$ cat config.mk
export PLATFORM = ihp-sg13g2
export DESIGN_NAME = my_clipper_encode
export DESIGN_NICKNAME = d
export VERILOG_FILES = /design/src/rtl/my_clipper_encode.sv
export SDC_FILE = /design/constraint.sdc
export NUM_CORES = 1
export LEC_CHECK = 0
export BUFFER_PORTS_ARGS = -buffer_cell sg13g2_buf_4
export CORE_MARGIN = 35
export CORE_UTILIZATION = 24
export DETAILED_ROUTE_END_ITERATION = 8
export HOLD_SLACK_MARGIN = 0.05
export PLACE_DENSITY = 0.48
export SYNTH_ARGS = -nofsm -noshare
export SYNTH_HDL_FRONTEND = slang
export SYNTH_SLANG_ARGS = --single-unit
export TNS_END_PERCENT = 10
$ cat constraint.sdc
create_clock -name clk -period 1.6 [get_ports clk]
set_input_delay 0.16 -clock clk [delete_from_list [all_inputs] [get_ports clk]]
set_output_delay 0.16 -clock clk [all_outputs]
set_load 0.05 [all_outputs]
$ cat src/rtl/my_clipper_encode.sv
// Avalon-ST packet encoder for the clipper output side.
// Pops {sop, eop, pixel} words from a show-ahead FIFO and re-frames each frame
// as a control packet (width/height/interlace nibbles) then a video packet,
// through a single registered output stage with ready/valid back-pressure.
module my_clipper_encode #(
    parameter int DATA_WIDTH   = 24,
    parameter int COLOR_BITS   = 8,
    parameter int COLOR_PLANES = 3
) (
    input  logic                  clk,
    input  logic                  rst,
    input  logic [15:0]           im_width,
    input  logic [15:0]           im_height,
    input  logic [3:0]            im_interlaced,
    input  logic [DATA_WIDTH+1:0] fifo_q,
    input  logic                  fifo_empty,
    output logic                  fifo_rdreq,
    output logic [DATA_WIDTH-1:0] dout_data,
    output logic                  dout_valid,
    input  logic                  dout_ready,
    output logic                  dout_startofpacket,
    output logic                  dout_endofpacket
);

    typedef enum logic [2:0] {
        IDLE,
        CTRL_HDR,
        CTRL_DATA,
        DATA_HDR,
        DATA
    } state_t;

    localparam int unsigned PLANES = COLOR_PLANES;
    // Nine nibbles spread over PLANES nibbles per control word.
    localparam int unsigned NWORDS = (9 + PLANES - 1) / PLANES;

    state_t state, state_next;
    logic [3:0] cnt, cnt_next;
    logic [15:0] width_q, height_q;
    logic [3:0] interlaced_q;
    logic latch_en;

    logic load;
    logic avail;
    logic [DATA_WIDTH-1:0] word_data;
    logic word_sop, word_eop;
    logic [DATA_WIDTH-1:0] ctrl_data;
    logic [39:0] nibbles;

    logic fifo_sop, fifo_eop;
    logic [DATA_WIDTH-1:0] fifo_pixel;

    assign {fifo_sop, fifo_eop, fifo_pixel} = fifo_q;
    assign load = ~dout_valid | dout_ready;
    // Trailing zero nibble pads the last 2-plane word.
    assign nibbles = {width_q, height_q, interlaced_q, 4'h0};

    // Control word for the current count: nibble index cnt*PLANES+p into plane p.
    always_comb begin
        int unsigned idx;
        logic [39:0] sh;
        ctrl_data = '0;
        idx = 0;
        sh = '0;
        for (int unsigned p = 0; p < PLANES; p++) begin
            idx = 32'(cnt) * PLANES + p;
            sh = nibbles << (4 * idx);
            if (idx < 10)
                ctrl_data[p*COLOR_BITS +: 4] = sh[39:36];
        end
    end

    // Next-state, candidate output word and FIFO pop decision.
    always_comb begin
        state_next = state;
        cnt_next   = cnt;
        latch_en   = 1'b0;
        fifo_rdreq = 1'b0;
        avail      = 1'b0;
        word_data  = '0;
        word_sop   = 1'b0;
        word_eop   = 1'b0;
        case (state)
            IDLE: begin
                if (!fifo_empty) begin
                    if (fifo_sop) begin
                        latch_en   = 1'b1;
                        state_next = CTRL_HDR;
                    end else begin
                        fifo_rdreq = load;
                    end
                end
            end
            CTRL_HDR: begin
                avail          = 1'b1;
                word_data[3:0] = 4'hF;
                word_sop       = 1'b1;
                if (load) begin
                    state_next = CTRL_DATA;
                    cnt_next   = '0;
                end
            end
            CTRL_DATA: begin
                avail     = 1'b1;
                word_data = ctrl_data;
                word_eop  = (cnt == 4'(NWORDS - 1));
                if (load) begin
                    cnt_next = cnt + 4'd1;
                    if (word_eop)
                        state_next = DATA_HDR;
                end
            end
            DATA_HDR: begin
                avail    = 1'b1;
                word_sop = 1'b1;
                if (load)
                    state_next = DATA;
            end
            DATA: begin
                avail     = !fifo_empty;
                word_data = fifo_pixel;
                word_eop  = fifo_eop;
                if (load && !fifo_empty) begin
                    fifo_rdreq = 1'b1;
                    if (fifo_eop)
                        state_next = IDLE;
                end
            end
            default: state_next = IDLE;
        endcase
        if (rst)
            fifo_rdreq = 1'b0;
    end

    // State, control word counter and frame parameter latch.
    always_ff @(posedge clk) begin
        if (rst) begin
            state        <= IDLE;
            cnt          <= '0;
            width_q      <= '0;
            height_q     <= '0;
            interlaced_q <= '0;
        end else begin
            state <= state_next;
            cnt   <= cnt_next;
            if (latch_en) begin
                width_q      <= im_width;
                height_q     <= im_height;
                interlaced_q <= im_interlaced;
            end
        end
    end

    // Output register: load a new word when empty or accepted, else hold.
    always_ff @(posedge clk) begin
        if (rst) begin
            dout_data          <= '0;
            dout_valid         <= 1'b0;
            dout_startofpacket <= 1'b0;
            dout_endofpacket   <= 1'b0;
        end else if (load) begin
            if (avail) begin
                dout_data          <= word_data;
                dout_valid         <= 1'b1;
                dout_startofpacket <= word_sop;
                dout_endofpacket   <= word_eop;
            end else begin
                dout_valid <= 1'b0;
            end
        end
    end

endmodule

==> results of run 1 <==
==> worst max-delay path: cells and delay by family (launching register included) <==
family,cells,cell delay [ps]
buffers and inverters,2,360
AND/OR/NAND/NOR,2,290
AO/OA/AOI/OAI,2,250
flip-flops,1,250
multiplexers,1,150
==> what timing repair did <==
item,in CTS,in global routing
gates resized for setup,0,0
hold endpoints to repair,49,1
hold buffers,49,1
endpoints found under the setup margin,0,0
==> layout by cell type (no fill, tap or decap), drive strengths merged <==
cell type	netlist	final
a21o	9	9
a21oi	81	81
a221oi	15	15
a22oi	19	19
and2	15	15
and3	3	3
buf	50	181
dfrbpq	70	70
dlygate4sd3	0	50
inv	14	24
mux2	9	9
mux4	6	6
nand2	102	102
nand2b	21	21
nand3	22	22
nand3b	5	5
nand4	1	1
nor2	17	17
nor2b	17	17
nor3	7	7
nor4	8	8
o21ai	35	35
or2	11	11
or3	2	2
tiehi	1	70
xnor2	1	1
xor2	1	1
==> metrics by stage <==
step	hold WS [ps]	std cells	worst slack [ps]	power, mW
after global routing	92.66	802	12.12	7.287
after detailed placement	289.9	725	166.6	4.740
final	106.3	802	159.7	6.930
after CTS	52.75	801	133.6	7.018
after floorplan	265.8	611	226.8	4.166
after global placement	284.9	725	190.3	4.749
==> layer usage <==
metal | share of wire | global-route usage
Metal4 | 0.034 | 0.0001319
Metal3 | 0.45 | 0.07712
Metal2 | 0.52 | 0.1188
Metal5 | 0 | 0
==> power by group <==
part	total, mW	switching [mW]	internal (mW)
combinational	1.91	1.12	0.784
clock	2.16	0.643	1.51
sequential	2.87	0.146	2.72
==> kinds of logic (layout without fill, tap and decap cells) <==
| group | count (synthesis) | after routing |
|---|---|---|
| and+or+nand+nor | 231 | 231 |
| AOI/OAI and AO/OA | 159 | 159 |
| DFF | 70 | 70 |
| buffers and inverters | 64 | 255 |
| muxes | 15 | 15 |
| xor gates and xnor gates | 2 | 2 |
| other | 1 | 70 |
==> cell usage after synthesis (8+ instances only) <==
master,count
a21o_1,9
or2_1,11
dfrbpq_1,70
nand3_1,22
nor2_1,16
nand2_1,101
mux2_1,9
a221oi_1,15
nand2b_1,20
nor2b_1,17
a22oi_1,19
and2_1,15
inv_1,14
buf_1,23
a21oi_1,81
buf_2,15
nor4_1,8
o21ai_1,35
==> worst paths after layout <==
check	startpoint	end	slack [ps]	cells after the start
setup / recovery	state[0]$_SDFFE_PP0P_	dout_data[17]$_SDFFE_PP0P_	160	7
hold / removal	fifo_q[8]	dout_data[8]$_SDFFE_PP0P_	110	3
setup reg to reg	state[0]$_SDFFE_PP0P_	dout_data[17]$_SDFFE_PP0P_	160	7
hold reg to reg	dout_data[14]$_SDFFE_PP0P_	dout_data[14]$_SDFFE_PP0P_	290	2
==> flip-flops by register name, indices dropped and copies added (netlist names) <==
register            count
dout_endofpacket        1
interlaced_q            4
dout_startofpacket      1
dout_data              24
height_q               16
state                   3
cnt                     4
width_q                16
dout_valid              1
==> area by class of cell <==
type                    instances  share of cell area
flip-flops and latches         70              0.2984
clock inverters                10            0.004736
inverters                      14            0.006631
multi-input cells             407              0.3443
clock buffers                  17             0.06520
repair buffers                214              0.2365
tie cells                      70             0.04421
==> out/results.ini, run 1 <==
[synth]
synth.distinct_cells = 32
syn_avg_cell_area_um2 = 14.78
muxShareOfSynthArea = 0.04893
synth-xor-area-share = 0.003624
synth_area_leaders = dfrbpq_1 43%, a21oi_1 9.2%, nand2_1 9.2%
synth_ff_type = dfrbpq_1
synth-compound-area-share = 0.1986
yosys_register_bits = 70
postSynthCellCount = 542
yosysSeqAreaShare = 0.4281
synth_comb_area_leader = simple AND/OR/NAND/NOR gates
synth_area_leader_cell = dfrbpq_1
yosysWarnings = 1
synthSimpleGateAreaFrac = 0.2428
netlist.area_leader.share = 0.4281
synth_area_mm2 = 0.008011

[worst_setup_path]
cp_cell_sequence = buf_1 > or2_1 > mux2_1 > nand2_2 > buf_1 > a221oi_1 > a21oi_1
crit_path_start_kind = register
crit_top_cell = buf_1
cp_slowest_cell = dfrbpq_1
critical_path_class = reg2reg
crit_arrival_ps = 1610
timing.critical_path.slowest_cell_delay_ps = 250
cp-end-kind = register
crit_fanout = 8
crit_required_ps = 1770

[placed_design]
port_buffers = 93
hpwlAfterDp_um = 18990
gp_congestion = 0.5176
place_area_mm2 = 0.009872

[die]
dieArea_mm2 = 0.06385
die_w_um = 252.7
n_tap_cell = 0
ios = 94
core_mm2 = 0.03241
rows = 47
fp.dieH_um = 252.7
initial_core_util = 0.2472

[global_routing]
grt_usage = 0.04798
grt-ovfl-total = 0
antenna_found_initial = 0
grt_max_degree = 17
grt_pass1_wl_um = 34740
first_global_vias = 4817

[drt]
drt-initial-drc-count = 269
avgViaCountPerCell = 5.648
wl_metal3_um = 10350
ant_nets = 0
wl_um = 23170
num_vias = 4530
wl_metal2_um = 12040
wl_per_cell_um = 28.89
drc = 0
wl_metal4_um = 785
firstDrtPassIters = 4

[sta]
drv_fanout = 1
fin_crit_ps = 1440
worst_clock_skew_ps = 3.352
setup_violations = 0
fin_tns_setup_ps = 0
min_period_over_period = 0.9002
worstMarginPinSlew_ps = 370.3
slew_viol_final = 0
rsz0062_at_grt = no
finalHoldViolCount = 0
max_freq_mhz = 694.3
max-slew-margin-rel = 0.8523

[run_status]
violations = fanout limit
status = finished, violations left

[final_layout]
seq_area_mm2 = 0.003429
areaGrowthSynthToFinish_pct = 43.47
final_core_util = 0.3546
antenna_cells = 0
n_fill_cell = 2152
multi_input_area_mm2 = 0.003957
drive_gt1_frac = 0.1559
final_area_mm2 = 0.01149
nNetsFinal = 860

[flow_run]
max_cap_viol_count = 0

[clock_tree]
cts_sinks = 70
clk_latency_ps = 300
htreeDepth = 4
postCtsSetupBuffers = 0
cts.path.max_buffers = 2
clk_pin_slew_worst_paths_ps = 30
cts_buffers = 17
root_buffer = buf_8
tritoncts = built

[pwr]
leakage_nw = 1370
peakVddDrop_uv = 7945
power_density_mw_per_mm2 = 603.0

[worst_hold_path]
worstHoldPathType = in2reg

Power figures use the tool's default switching activity.
==> inputs of run 2 (changes only) <==
Settings changed: RECOVER_POWER set to 25.
==> run 2 against run 1 <==
  * The flow still finishes with violations (fanout limit)
  * Clock power about the same
  * Count of clock-buffer cells in the layout is the same
  * Critical path depth unchanged
  * Combinational power down 3%
  * Flip-flop and latch count unchanged
==> out/results.ini, run 2 (synthesized netlist as in run 1, its figures left out) <==
[worst_hold_path]
min_from = fifo_q[8]
worstHoldPathType = in2reg
hold_depth = 3

[final_layout]
layout_commonest_cell = nand2_1
final_core_util = 0.3493
stdcell_count = 802
antenna_cells = 0
reg_top3 = dout_data x24, height_q x16, width_q x16
largest_register_ffs = 24
drive_gt1_frac = 0.1259
nNetsFinal = 860
final_area_mm2 = 0.01132
areaGrowthSynthToFinish_pct = 41.29
top_register = dout_data
layout_common_cells = 101 x nand2_1, 83 x buf_1, 81 x a21oi_1, 70 x dfrbpq_1, 70 x tiehi

[drt]
avgViaCountPerCell = 5.617
drc = 0
wl_per_cell_um = 28.89
drt-initial-drc-count = 262
firstDrtPassIters = 4
wl_um = 23170
num_vias = 4505
ant_nets = 0

[die]
ios = 94
initial_core_util = 0.2472
rows = 47
fp.dieH_um = 252.7
die_w_um = 252.7
core_mm2 = 0.03241
n_tap_cell = 0
dieArea_mm2 = 0.06385

[sta]
layout_setup_ws_ps = 153.7
holdWs_ps = 106.9
min_period_over_period = 0.9039
max-slew-margin-rel = 0.8543
fin_tns_setup_ps = 0
worst_clock_skew_ps = 3.703
rsz0062_at_grt = no
drv_fanout = 1
slew_viol_final = 0
fin_crit_ps = 1446
finalHoldViolCount = 0
max_freq_mhz = 691.4
worstMarginPinSlew_ps = 365.4
setup_violations = 0

[pwr]
peakVddDrop_uv = 8057
power_mw = 6.867
power_density_mw_per_mm2 = 606.7
leakage_nw = 1373

[global_routing]
grt-ovfl-total = 0
grt_max_degree = 17
antenna_found_initial = 0
first_global_vias = 4817
grt_usage = 0.04798
grt_pass1_wl_um = 34740

[clock_tree]
cts_buffers = 17
clk_latency_ps = 300
cts.path.max_buffers = 2
clk_pin_slew_worst_paths_ps = 30
tritoncts = built
root_buffer = buf_8
htreeDepth = 4
cts.repair.resized = 0
cts_sinks = 70

[placed_design]
port_buffers = 93
place_area_mm2 = 0.009872
dp.cells = 725
gp_congestion = 0.5176
hpwlAfterDp_um = 18990
pre_cts_slack_ps = 166.6

[worst_setup_path]
crit_path_start_kind = register
crit_required_ps = 1770
r2r-start = state[0]$_SDFFE_PP0P_
critical_path_class = reg2reg
cp-end-kind = register
crit_arrival_ps = 1620
rr_worst_depth = 7
startpoint = state[0]$_SDFFE_PP0P_
crit_fanout = 8

[run_status]
status = finished, violations left
violations = fanout limit

[flow_run]
max_cap_viol_count = 0

==> run 2: cell types whose count changed in the layout (fill, tap and decap cells not counted) <==
| cell | change |
|---|---|
| buf_1 | +24 |
| buf_4 | -24 |
==> run 2: layout make-up <==
class,instances,area (um2)
clock inverters,10,54.43
fillers,2169,21090
flip-flops and latches,70,3429
clock buffers,17,749.3
multi-input cells,407,3957
tie cells,70,508.0
inverters,14,76.20
repair buffers,214,2544
==> run 2: final timing paths <==
check | to | slack, ps
min | dout_data[8]$_SDFFE_PP0P_ | 110
min reg2reg | dout_data[14]$_SDFFE_PP0P_ | 290
max reg2reg | dout_data[17]$_SDFFE_PP0P_ | 150
max | dout_data[17]$_SDFFE_PP0P_ | 150
==> run 2: what timing repair did <==
| item | in CTS | in global routing |
|---|---|---|
| hold buffers | 49 | 1 |
| setup buffers | 0 | 0 |
| endpoints found under the hold margin | 49 | 1 |
==> run 2: layer usage <==
layer,routed length [um],up-vias,share of wire,GRT usage
Metal1,-,2391,-,-
Metal2,12100,1997,0.52,0.1188
Metal3,10300,117,0.44,0.07712
Metal4,773,0,0.033,0.0001319
Metal5,0,-,0,0
==> run 2: power by group <==
group,internal [mW],switching (mW)
clock,1.51,0.640
combinational,0.724,1.13
sequential,2.72,0.140
==> run 2: critical path, stage by stage (launching register included) <==
cell and delay [ps]:
dfrbpq_1 250, buf_1 190, or2_1 120, mux2_1 150
nand2_2 170, buf_1 170, a221oi_1 160, a21oi_1 100
==> inputs of run 3 (changes only) <==
Settings changed: PLACE_DENSITY 0.48 to 0.49.
Clock period 1.6 ns to 1.3 ns, I/O delays scaled along.
==> run 3 against run 2 <==
  * Register-to-register slack got worse by 60 ps
  * Clock skew rose by 24 ps
  * Critical path depth did not move
  * Worst hold slack got worse by 3.7 ps
  * The run still ends with fanout limit unresolved
  * Clock power rose by 24%
==> out/results.ini, run 3 (synthesized netlist as in run 1, its figures left out) <==
[pwr]
power_density_mw_per_mm2 = 735.0
leakage_nw = 1356
peakVddDrop_uv = 11420

[sta]
fin_crit_ps = 1207
layout_setup_ws_ps = 93.36
drv_fanout = 1
slew_viol_final = 0
finalHoldViolCount = 0
rsz0062_at_grt = yes
min_period_over_period = 0.9282
max-slew-margin-rel = 0.8646
max_freq_mhz = 828.7
worstMarginPinSlew_ps = 339.6
worst_clock_skew_ps = 27.77
holdWs_ps = 103.1
setup_violations = 0
fin_tns_setup_ps = 0

[worst_setup_path]
crit_fanout = 8
cp-end-kind = register
crit_top_cell = nand3b_1
cp_slowest_cell = dfrbpq_1
cp_cell_sequence = buf_2 > buf_8 > nand3b_1 > a22oi_1 > nand3b_1 > nand3_1 > a21oi_1
crit_path_start_kind = register
worst_r2r_endpoint = dout_data[18]$_SDFFE_PP0P_
crit_required_ps = 1470
timing.critical_path.slowest_cell_delay_ps = 280
critical_path_class = reg2reg
rr_worst_depth = 7
rrSetupSlack_ps = 90
crit_arrival_ps = 1380
r2r-start = cnt[2]$_SDFFE_PP0P_

[run_status]
status = finished, violations left
violations = fanout limit

[final_layout]
nNetsFinal = 900
reg_top3 = dout_data x24, height_q x16, width_q x16
largest_register_ffs = 24
top_register = dout_data
areaGrowthSynthToFinish_pct = 48.70
final_area_mm2 = 0.01191
multi_input_area_mm2 = 0.003979
seq_area_mm2 = 0.003435
n_fill_cell = 2110
drive_gt1_frac = 0.1556
antenna_cells = 0
layout_commonest_cell = nand2_1
layout_common_cells = 101 x nand2_1, 93 x buf_1, 81 x a21oi_1, 79 x buf_4, 70 x tiehi

[placed_design]
hpwlAfterDp_um = 19580
port_buffers = 93
gp_congestion = 0.5167
pre_cts_slack_ps = 39.78
place_area_mm2 = 0.01026

[die]
n_tap_cell = 0
rows = 47
die_w_um = 252.7
ios = 94
initial_core_util = 0.2472
dieArea_mm2 = 0.06385
core_mm2 = 0.03241
fp.dieH_um = 252.7

[global_routing]
antenna_found_initial = 0
grt_usage = 0.04882
grt_max_degree = 17
grt_pass1_wl_um = 35290
first_global_vias = 4870
grt-ovfl-total = 0

[drt]
avgViaCountPerCell = 5.545
ant_nets = 0
drc = 0
wl_um = 23830
drt-initial-drc-count = 245
wl_per_cell_um = 28.30
firstDrtPassIters = 5
num_vias = 4669

[clock_tree]
cts_buffers = 17
cts_sinks = 70
clk_latency_ps = 310
clk_pin_slew_worst_paths_ps = 30
cts.path.max_buffers = 2
htreeDepth = 4
tritoncts = built
root_buffer = buf_8

[worst_hold_path]
worstHoldPathType = in2reg
min_from = fifo_q[18]
min_to = dout_data[18]$_SDFFE_PP0P_
hold_depth = 3

[flow_run]
max_cap_viol_count = 0

==> run 3: changes by cell type in the layout (fill, tap and decap cells not counted), sizes merged <==
cell,change
buf,+33
dlygate4sd3,+7
==> run 3: layout make-up <==
cell class	instances	share of cell area
clock inverter	10	0.004570
clock buffer	17	0.06291
sequential	70	0.2883
timing repair buffer	254	0.2611
tie	70	0.04265
multi-input combinational	407	0.3340
inverter	14	0.006398
==> run 3: metal layers <==
metal,global-route usage,wire (um),up-vias
Metal1,-,-,2469
Metal2,0.1172,12140,2093
Metal3,0.08122,11060,105
Metal4,0.0003299,628,2
Metal5,0,2,-
==> run 3: timing repair <==
item                                    4_1_cts  5_1_grt
resized for setup                             1       12
pin swaps                                     0        3
setup buffers                                 0        1
hold endpoints to repair                     52        6
endpoints found under the setup margin        1       48
hold buffers                                 51        6
==> run 3: critical path: cells and delay by family, from the launching register on <==
family / cells / cell delay, ps
flops: 1 / 280
compound gates: 2 / 240
buf+inv: 2 / 270
simple gates: 3 / 300
==> run 3: metrics by stage <==
step                      cells  utilization  power [mW]
final                       842       0.3676       8.755
after global routing        842       0.3676       9.226
after CTS                   835       0.3673       8.843
after global placement      757       0.3167       6.026
after floorplan             611            -       5.131
after detailed placement    757       0.3167       6.038
==> run 3: worst max-delay path by stage <==
stage / from / to / slack, ps / cells past startpoint
after floorplan: dout_valid$_SDFFE_PP0P_ / state[2]$_SDFFE_PP0P_ / 130 / 4
after global placement: cnt[1]$_SDFFE_PP0P_ / dout_data[18]$_SDFFE_PP0P_ / 60 / 7
after detailed placement: state[2]$_SDFFE_PP0P_ / dout_data[4]$_SDFFE_PP0P_ / 40 / 7
after CTS: dout_valid$_SDFFE_PP0P_ / fifo_rdreq / 20 / 4
after global routing: state[0]$_SDFFE_PP0P_ / height_q[7]$_SDFFE_PP0P_ / -30 / 6
final: cnt[2]$_SDFFE_PP0P_ / dout_data[18]$_SDFFE_PP0P_ / 90 / 7
==> run 3: report_power, final <==
| group | total (mW) | internal (mW) | switching (mW) |
|---|---|---|---|
| Clock | 2.66 | 1.86 | 0.792 |
| Combinational | 2.57 | 1.12 | 1.45 |
| Sequential | 3.53 | 3.35 | 0.178 |
